<file path="config.mk">
export PLATFORM = ihp-sg13g2
export DESIGN_NAME = cache_req_arbiter
export DESIGN_NICKNAME = d
export VERILOG_FILES = /design/src/rtl/cache_req_arbiter.sv
export SDC_FILE = /design/constraint.sdc
export NUM_CORES = 1
export LEC_CHECK = 0
export CAP_MARGIN = 0
export CORE_MARGIN = 18
export CORE_UTILIZATION = 59
export DETAILED_ROUTE_END_ITERATION = 8
export DONT_BUFFER_PORTS = 1
export PLACE_DENSITY = 0.84
export SYNTH_ARGS = -nofsm -noshare
export SYNTH_HDL_FRONTEND = slang
export SYNTH_SLANG_ARGS = --single-unit
export TNS_END_PERCENT = 5
</file>
<file path="constraint.sdc">
create_clock -name clk -period 1.2 [get_ports clk]
set_input_delay 0.24 -clock clk [delete_from_list [all_inputs] [get_ports clk]]
set_output_delay 0.24 -clock clk [all_outputs]
set_load 0.02 [all_outputs]
</file>
<file path="src/rtl/cache_req_arbiter.sv">
// Purpose: two-port (fetch/LSU) arbiter that owns the single cache request channel.
// Latency: grant 1 cycle after a valid is sampled in IDLE; response 1 cycle after cache fulfils.
// Backpressure: one transaction in flight; requesters hold valid until their fulfilled pulse.
// Optional: define CACHE_ARB_ROUND_ROBIN_EN for round-robin contention (default: LSU priority).

package cache_arb_pkg;
    typedef enum logic [1:0] {
        MEM_LOAD  = 2'd0,
        MEM_STORE = 2'd1
    } memory_operation_e;

    typedef enum logic [1:0] {
        MEM_SIZE_BYTE = 2'd0,
        MEM_SIZE_HALF = 2'd1,
        MEM_SIZE_WORD = 2'd2
    } memory_operation_size_e;
endpackage

module cache_req_arbiter
    import cache_arb_pkg::*;
#(
    parameter int XLEN = 32
) (
    input  logic                   clk,
    input  logic                   reset_n,

    input  logic [XLEN-1:0]        i_req_address,
    input  memory_operation_e      i_req_operation,
    input  memory_operation_size_e i_req_size,
    input  logic [XLEN-1:0]        i_req_store_word,
    input  logic                   i_req_valid,
    output logic [XLEN-1:0]        i_req_loaded_word,
    output logic                   i_req_fulfilled,

    input  logic [XLEN-1:0]        d_req_address,
    input  memory_operation_e      d_req_operation,
    input  memory_operation_size_e d_req_size,
    input  logic [XLEN-1:0]        d_req_store_word,
    input  logic                   d_req_valid,
    output logic [XLEN-1:0]        d_req_loaded_word,
    output logic                   d_req_fulfilled,

    output logic [XLEN-1:0]        c_req_address,
    output memory_operation_e      c_req_operation,
    output memory_operation_size_e c_req_size,
    output logic [XLEN-1:0]        c_req_store_word,
    output logic                   c_req_valid,
    input  logic [XLEN-1:0]        c_req_loaded_word,
    input  logic                   c_req_fulfilled
);

    localparam logic [1:0] S_IDLE    = 2'd0;
    localparam logic [1:0] S_BUSY    = 2'd1;
    localparam logic [1:0] S_RESPOND = 2'd2;

    // Owner / last-grant encoding: 0 = fetch port, 1 = LSU port.
    localparam logic GRANT_I = 1'b0;
    localparam logic GRANT_D = 1'b1;

    logic [1:0]             r_state;
    logic                   r_owner;
    logic                   r_last_grant;
    logic [XLEN-1:0]        r_address;
    memory_operation_e      r_operation;
    memory_operation_size_e r_size;
    logic [XLEN-1:0]        r_store_word;
    logic                   r_c_valid;
    logic                   r_i_fulfilled;
    logic                   r_d_fulfilled;
    logic [XLEN-1:0]        r_i_loaded_word;
    logic [XLEN-1:0]        r_d_loaded_word;

    logic                   w_any_valid;
    logic                   w_grant_d;

    // Arbitration decision, only consumed while in IDLE.
    always_comb begin
        w_any_valid = i_req_valid | d_req_valid;
`ifdef CACHE_ARB_ROUND_ROBIN_EN
        // On contention the port that did not win last time goes first.
        w_grant_d   = d_req_valid & (~i_req_valid | (r_last_grant == GRANT_I));
`else
        // LSU always beats fetch; fetch wins only when LSU is idle.
        w_grant_d   = d_req_valid;
`endif
    end

    // Transaction FSM: capture winner, hold it toward the cache, return response.
    always_ff @(posedge clk) begin
        if (!reset_n) begin
            r_state         <= S_IDLE;
            r_owner         <= GRANT_I;
            r_last_grant    <= GRANT_I;
            r_address       <= '0;
            r_operation     <= MEM_LOAD;
            r_size          <= MEM_SIZE_BYTE;
            r_store_word    <= '0;
            r_c_valid       <= 1'b0;
            r_i_fulfilled   <= 1'b0;
            r_d_fulfilled   <= 1'b0;
            r_i_loaded_word <= '0;
            r_d_loaded_word <= '0;
        end else begin
            case (r_state)
                S_IDLE: begin
                    r_i_fulfilled <= 1'b0;
                    r_d_fulfilled <= 1'b0;
                    if (w_any_valid) begin
                        r_owner      <= w_grant_d ? GRANT_D : GRANT_I;
                        r_address    <= w_grant_d ? d_req_address    : i_req_address;
                        r_operation  <= w_grant_d ? d_req_operation  : i_req_operation;
                        r_size       <= w_grant_d ? d_req_size       : i_req_size;
                        r_store_word <= w_grant_d ? d_req_store_word : i_req_store_word;
                        r_c_valid    <= 1'b1;
                        r_state      <= S_BUSY;
                    end
                end
                S_BUSY: begin
                    // Requester inputs are deliberately not looked at here.
                    if (c_req_fulfilled) begin
                        if (r_owner == GRANT_D) begin
                            r_d_loaded_word <= c_req_loaded_word;
                            r_d_fulfilled   <= 1'b1;
                        end else begin
                            r_i_loaded_word <= c_req_loaded_word;
                            r_i_fulfilled   <= 1'b1;
                        end
                        r_last_grant <= r_owner;
                        r_c_valid    <= 1'b0;
                        r_state      <= S_RESPOND;
                    end
                end
                S_RESPOND: begin
                    // Fulfilled pulse lasts exactly this one cycle.
                    r_i_fulfilled <= 1'b0;
                    r_d_fulfilled <= 1'b0;
                    r_state       <= S_IDLE;
                end
                default: begin
                    r_c_valid     <= 1'b0;
                    r_i_fulfilled <= 1'b0;
                    r_d_fulfilled <= 1'b0;
                    r_state       <= S_IDLE;
                end
            endcase
        end
    end

    assign c_req_address     = r_address;
    assign c_req_operation   = r_operation;
    assign c_req_size        = r_size;
    assign c_req_store_word  = r_store_word;
    assign c_req_valid       = r_c_valid;
    assign i_req_loaded_word = r_i_loaded_word;
    assign i_req_fulfilled   = r_i_fulfilled;
    assign d_req_loaded_word = r_d_loaded_word;
    assign d_req_fulfilled   = r_d_fulfilled;

endmodule

</file>
# ---- Yosys cells after proc, flatten, opt, wreduce, memory -nomap -nowiden
# Index checks and enable logic that the tools add are counted.
dict set report word_totals {
  regBits 138
}
dict set report op_classes {
  reduce_logical 9
  bitwise_logic 3
  n_mux 11
  n_eq_ne 4
}
# op n
set ops {}
lappend ops {{$mux W32} 2}
lappend ops {{$reduce_and A2 Y1} 5}
lappend ops {{$reduce_and A3 Y1} 3}
lappend ops {{$mux W2} 4}
lappend ops {{$ne A2 B2 Y1 const B} 2}
lappend ops {{$pmux W2 S2} 1}
lappend ops {{$mux W1} 3}
lappend ops {{$pmux W1 S3} 1}
lappend ops {{$eq A2 B1 Y1 const B} 1}
lappend ops {{$eq A2 B2 Y1 const B} 1}
lappend ops {{$logic_not A2 Y1} 1}
lappend ops {{$not A1 Y1} 2}
lappend ops {{$or A1 B1 Y1} 1}

# ---- Depth between registers and ports, before layout
# Gate-level depths: netlist (run 1).
dict set report depth {
  depth_word 3
  mapped_depth 7
  ltp_nobuf 3
}

# ---- Worst setup path before layout (run 1)
# Ideal clock, no wire load.
dict set report synth_path {
  kind {input -> register}
  start {input port d_req_valid}
  end {register r_address[1] (netlist: c_req_address[1])}
  setup_ns 0.126
  t_arrival_ns 0.742
  required_ns 1.074
  cell_stages 6
  n_path_buf 3
  slack_ns 0.333
  cell_sequence {buf_8 buf_8 buf_8 mux2_1 nor3_1 nor3_1}
}
dict set report synth_between {
  elab_chain_len 2
  word_cells_on_any_way 3
  cone_classes {mux (1); bitwise (1); reduce/logical (1)}
}
# item line_no
set synth_lines {}
lappend synth_lines {{start, declared} 39} ;# input logic d_req_valid,
lappend synth_lines {{$or A1 B1 Y1} 78} ;# w_any_valid = i_req_valid | d_req_valid;
lappend synth_lines {{$reduce_and A2 Y1 (no source line)} n/a}
lappend synth_lines {{end signal, assigned} 110} ;# r_address <= w_grant_d ? d_req_address : i_req_address;
lappend synth_lines {{end, declared} 63} ;# logic [XLEN-1:0] r_address;
# Parallel ways exist; a longest one is shown, timed or not.
# A chain may end at the register's enable or synchronous reset.

# ---- Worst setup path after layout (run 1)
dict set report layout_path {
  start {register r_state[0]}
  end {register r_d_loaded_word[27] (netlist: d_req_loaded_word[27])}
}
dict set report layout_between {
  elab_chain_len 2
}
# item line_no
set layout_lines {}
lappend layout_lines {{start, declared} 60} ;# logic [1:0] r_state;
lappend layout_lines {{start signal, assigned} 91} ;# r_state <= S_IDLE;
lappend layout_lines {{start signal, assigned} 115} ;# r_state <= S_BUSY;
lappend layout_lines {{start signal, assigned} 130} ;# r_state <= S_RESPOND;
lappend layout_lines {{$eq A2 B1 Y1} n/a}
lappend layout_lines {{$reduce_and A3 Y1 (no source line)} n/a}
lappend layout_lines {{end signal, assigned} 122} ;# r_d_loaded_word <= c_req_loaded_word;
lappend layout_lines {{end, declared} 71} ;# logic [XLEN-1:0] r_d_loaded_word;
# No other way between the ends.

==> results of run 1 <==
[worst max-delay path, stage by stage (launching register included)]
cell and delay (ns):
dfrbpq_1 0.21, nor2b_2 0.19, buf_4 0.16, buf_2 0.14
nand3_1 0.16, a21oi_1 0.16
[area by class of cell]
type                    instances  area share, %
repair buffers                155           10.8
clock inverters                10          0.335
inverters                       5          0.168
flip-flops and latches        138           41.6
tie cells                     138           6.17
clock buffers                  49           9.27
multi-input cells             486           31.6
[cell families after synthesis]
group | Yosys count | synth area share (%)
simple gates | 215 | 15.5
compound gates | 203 | 14.0
flops | 138 | 51.2
buf+inv | 90 | 9.96
mux | 68 | 9.34
other cells | 1 | 0.0549
[per-stage QoR]
step	cells	hold slack [ns]	worst slack [ns]	total power (W)
after floorplan	852	0.318	0.333	0.00787
after global placement	885	0.335	0.175	0.00804
after detailed placement	886	0.356	0.0660	0.00809
after CTS	980	0.00845	0.0804	0.0139
after global routing	981	0.000130	-0.00286	0.0143
final	981	0.0164	0.0255	0.0139
[sequential cells by signal (all words and copies together) (netlist names), 2 cells and up]
name and count:
r_state 2, i_req_loaded_word 32, d_req_loaded_word 32, c_req_store_word 32, c_req_size 2, c_req_operation 2, c_req_address 32
[power breakdown]
group          internal [W]  switching [W]
clock network       0.00397        0.00175
registers           0.00663       0.000366
logic              0.000522       0.000666
[cells in the mapped netlist, drive strengths merged]
master	count
nand2	3
a21oi	135
o21ai	66
a22oi	2
nor2b	2
mux2	68
nand2b	2
or2	2
dfrbpq	138
buf	85
inv	5
nor2	5
and2	1
nand3	64
tiehi	1
nor3	136
[routing by layer]
layer	GRT usage, %	part of all wire (%)	wire [um]	vias up
Metal1	-	-	-	3095
Metal2	35.0	50	17800	3143
Metal3	19.6	42	15000	442
Metal4	1.07	8.1	2890	14
Metal5	0	0.22	79	-
[final timing paths]
path	from	to	slack, ns	cells after the start
worst min register to register	c_req_address[28]$_SDFFE_PN0P_	c_req_address[28]$_SDFFE_PN0P_	0.36	2
worst min-delay path	d_req_valid	r_owner$_SDFFE_PN0P_	0.02	2
worst max register to register	r_state[0]$_SDFFE_PN0P_	d_req_loaded_word[27]$_SDFFE_PN0P_	0.03	5
worst max-delay path	r_state[0]$_SDFFE_PN0P_	d_req_loaded_word[27]$_SDFFE_PN0P_	0.03	5
[what timing repair did]
action / in CTS / in global routing
hold endpoints to repair: 64 / 1
setup endpoints to repair: 1 / 4
hold buffers: 34 / 1
gates resized for setup: 0 / 4
setup buffers: 1 / 0
==> flow_metrics.env, run 1 <==
export IMPL_finalSetupViolations=0
export IMPL_path_clk_slew_ns=0.03
export IMPL_cts_htree_levels=5
export IMPL_cts_tree="built"
export IMPL_cts_sinks=138
export IMPL_min_period_ns=1.17
export IMPL_fin_crit_sh_pct=97.9
export IMPL_cp_arrival_ns=1.39
export IMPL_areaGrowthSynthToFinish_pct=22.9
export IMPL_cts_root_buf="buf_8"
export IMPL_synth_area_um2=13200
export IMPL_stdcell_area_um2=16200
export IMPL_clk_latency_ns=0.37
export IMPL_avgViaCountPerCell=6.82
export IMPL_placed_cell_area_um2=14100
export IMPL_cap_violations=0
export IMPL_final_nets=1146
export IMPL_timing_clock_skew_ns=0.00785
export IMPL_drt_initial_drc_count=721
export IMPL_worstMarginPinSlew_ns=0.199
export IMPL_synth_seq_cells=138
export IMPL_avgSynthCellArea_um2=18.5
export IMPL_max_slew_margin_rel_pct=92.1
export IMPL_dp_hpwl_um=25400
export IMPL_end_kind="flop"
export IMPL_yosysTopAreaCell="dfrbpq_1"
export IMPL_numCtsBuffers=49
export IMPL_core_area_um2=22000
export IMPL_mostFrequentLayoutCells="dfrbpq_1 (138), tiehi (138), a21oi_1 (135), nor3_1 (122), buf_1 (77)"
export IMPL_diodes=0
export IMPL_finalMaxSlewViolations=0
export IMPL_status="complete, but fails checks"
export IMPL_fillers=894
export IMPL_initial_core_util_pct=60.0
export IMPL_seqCellArea_um2=6760
export IMPL_antenna_found_initial=0
export IMPL_grt_use_total_pct=13.5
export IMPL_netlist_area_leader_share_pct=51.2
export IMPL_p_leak_nw=491
export IMPL_tns_ns=0
export IMPL_ant_nets=0
export IMPL_drv_fanout=1
export IMPL_grt_setup_unrepaired="true"
export IMPL_ys_seq_area_share_pct=51.2
export IMPL_clockBufferDepth=3
export IMPL_ys_warn_count=1
export IMPL_remaining_drc_errors=0
export IMPL_power_density_nw_per_um2=857
export IMPL_grt_overflow_total=0
export IMPL_wl_per_cell_um=36.5
export IMPL_grt_pass1_vias=6456
export IMPL_via_count=6694
export IMPL_portBuffers=0
export IMPL_utilization_pct=73.8
export IMPL_wl_um=35800
export IMPL_grt_max_degree=72
export IMPL_n_tap_cell=0
export IMPL_cp_required_ns=1.41
export IMPL_io_pins=308
export IMPL_grt_first_pass_wirelength_um=51100
export IMPL_violations="fanout limit"
export IMPL_critPathMaxFanout=8
export IMPL_hold_viol_final=0
export IMPL_min_path_type="input pin to flop"
export IMPL_drtPass1Iterations=5
export IMPL_ys_types=23
export IMPL_multi_input_comb_area_um2=5130
export IMPL_synth_top_cells_by_area="dfrbpq_1 (51%), mux2_1 (9.3%), a21oi_1 (9.3%), nor3_1 (8.4%), buf_8 (5.2%)"
export IMPL_die_area_um2=34500
export IMPL_path_class="flop to flop"
export IMPL_syn_instance_count=715
export IMPL_cp_start_kind="flop"
export IMPL_max_freq_mhz=851
export IMPL_die_x_um=186
export IMPL_finalWeightedCongestion=0.628
export IMPL_die_h_um=186
export IMPL_peakVddDrop_mv=15.9
export IMPL_layout_drive_gt1_share_pct=11.3
export IMPL_row_count=39
Note: power is estimated with default switching activity, not from simulation.
==> run 2: changes to the inputs <==
- PLACE_DENSITY: 0.84 -> 0.78
==> run 2 against run 1 <==
Net effect: critical path depth stayed put; via count fell by 4.9%; first-iteration DRC count fell by 6.1%; clock power down 1%; sequential power about the same; total power down 0.77%; setup slack improved by 0.044 ns; largest cell class unchanged; global-route usage decreased by 0.92 points; sequential cell count is the same; combinational power decreased by 3%; the run ends with hold timing, fanout limit unresolved; fmax increased by 3.9%; cell count is 0.31% higher.
==> flow_metrics.env, run 2 (synthesized netlist as in run 1, its figures left out) <==
export IMPL_p_leak_nw=499
export IMPL_fin_crit_sh_pct=94.2
export IMPL_die_h_um=186
export IMPL_path_clk_slew_ns=0.02
export IMPL_end_kind="flop"
export IMPL_cp_required_ns=1.44
export IMPL_hold_ws_ns=-0.00216
export IMPL_clockBufferDepth=3
export IMPL_wl_metal2_um=17300
export IMPL_cts_setup_buffers=0
export IMPL_cts_sinks=138
export IMPL_finalMaxSlewViolations=0
export IMPL_timing_clock_skew_ns=0.0141
export IMPL_dr_wl_metal4_um=1540
export IMPL_numCtsBuffers=49
export IMPL_worst_slack_ns=0.0692
export IMPL_cts_root_buf="buf_8"
export IMPL_metal3_length_um=14200
export IMPL_cts_tree="built"
export IMPL_topRoutingLayerUsed="Metal5"
export IMPL_areaGrowthSynthToFinish_pct=22.3
export IMPL_grt_overflow_total=0
export IMPL_drv_fanout=1
export IMPL_path_class="flop to flop"
export IMPL_worstMarginPinSlew_ns=0.281
export IMPL_cts_resized=0
export IMPL_violations="hold timing, fanout limit"
export IMPL_via_count=6367
export IMPL_remaining_drc_errors=0
export IMPL_avgViaCountPerCell=6.47
export IMPL_clk_latency_ns=0.37
export IMPL_cap_violations=0
export IMPL_n_tap_cell=0
export IMPL_drt_initial_drc_count=677
export IMPL_mostFrequentLayoutCells="dfrbpq_1 (138), tiehi (138), a21oi_1 (135), nor3_1 (122), buf_1 (85)"
export IMPL_antenna_found_initial=0
export IMPL_wl_per_cell_um=33.6
export IMPL_portBuffers=0
export IMPL_finalSetupViolations=0
export IMPL_grt_setup_unrepaired="false"
export IMPL_drtPass1Iterations=5
export IMPL_io_pins=308
export IMPL_layout_drive_gt1_share_pct=10.6
export IMPL_max_slew_margin_rel_pct=88.8
export IMPL_grt_first_pass_wirelength_um=48500
export IMPL_pre_cts_slack_ns=0.122
export IMPL_tns_ns=0
export IMPL_diodes=0
export IMPL_dp_hpwl_um=24700
export IMPL_grt_max_degree=72
export IMPL_die_x_um=186
export IMPL_max_freq_mhz=884
export IMPL_hold_viol_final=1
export IMPL_grt_use_total_pct=12.5
export IMPL_hold_buffers=34
export IMPL_power_density_nw_per_um2=854
export IMPL_peakVddDrop_mv=8.77
export IMPL_status="complete, but fails checks"
export IMPL_min_period_ns=1.13
export IMPL_ant_nets=0
export IMPL_row_count=39
export IMPL_utilization_pct=73.4
export IMPL_core_area_um2=22000
export IMPL_final_nets=1149
export IMPL_min_path_type="input pin to flop"
export IMPL_initial_core_util_pct=60.0
export IMPL_finalWeightedCongestion=0.622
export IMPL_die_area_um2=34500
export IMPL_cp_arrival_ns=1.38
export IMPL_wl_um=33100
export IMPL_cp_start_kind="flop"
export IMPL_grt_pass1_vias=6428
export IMPL_critPathMaxFanout=8
export IMPL_cts_htree_levels=5
export IMPL_fillers=880
[run 2: final cells by class]
type / count / area (um2) / area share [%]
multi-input combinational: 486 / 5130 / 31.7
inverter: 5 / 27.2 / 0.168
clock inverter: 10 / 54.4 / 0.337
sequential: 138 / 6760 / 41.8
tie: 138 / 1000 / 6.20
clock buffer: 49 / 1500 / 9.31
timing repair buffer: 158 / 1690 / 10.4
[run 2: per-stage QoR]
stage | instance area [um2] | hold WS, ns | std cells | total power [W]
global route | 16200 | 0.0214 | 984 | 0.0142
detailed placement | 14000 | 0.353 | 890 | 0.00807
CTS | 16100 | 0.00656 | 983 | 0.0138
global placement | 14000 | 0.349 | 890 | 0.00802
finish | 16200 | -0.00216 | 984 | 0.0138
floorplan | 14200 | 0.318 | 852 | 0.00787
[run 2: metal layers]
layer   vias up  global-route usage (%)
Metal2     2993                    32.1
Metal3      281                    18.9
Metal4        2                   0.666
Metal5        -                       0
Metal1     3091                       -
[run 2: path summary, 6_finish.rpt]
| kind | from | slack (ns) | cells past startpoint | to |
|---|---|---|---|---|
| worst max-delay path | r_state[1]$_SDFFE_PN0P_ | 0.07 | 5 | d_req_loaded_word[14]$_SDFFE_PN0P_ |
| worst min register to register | r_owner$_SDFFE_PN0P_ | 0.35 | 2 | r_owner$_SDFFE_PN0P_ |
| worst max register to register | r_state[1]$_SDFFE_PN0P_ | 0.07 | 5 | d_req_loaded_word[14]$_SDFFE_PN0P_ |
| worst min-delay path | d_req_valid | -0.002 | 2 | r_owner$_SDFFE_PN0P_ |
[run 2: critical path, cell delays in order, from the launching register on]
cell	delay, ns
dfrbpq_1	0.20
nand2b_1	0.21
buf_1	0.15
buf_1	0.18
o21ai_1	0.17
a21oi_1	0.09
[run 2: power by group]
| part | internal (W) | switching (W) |
|---|---|---|
| clock network | 0.00397 | 0.00168 |
| logic | 0.000505 | 0.000646 |
| registers | 0.00663 | 0.000360 |
| total | 0.0111 | 0.00269 |
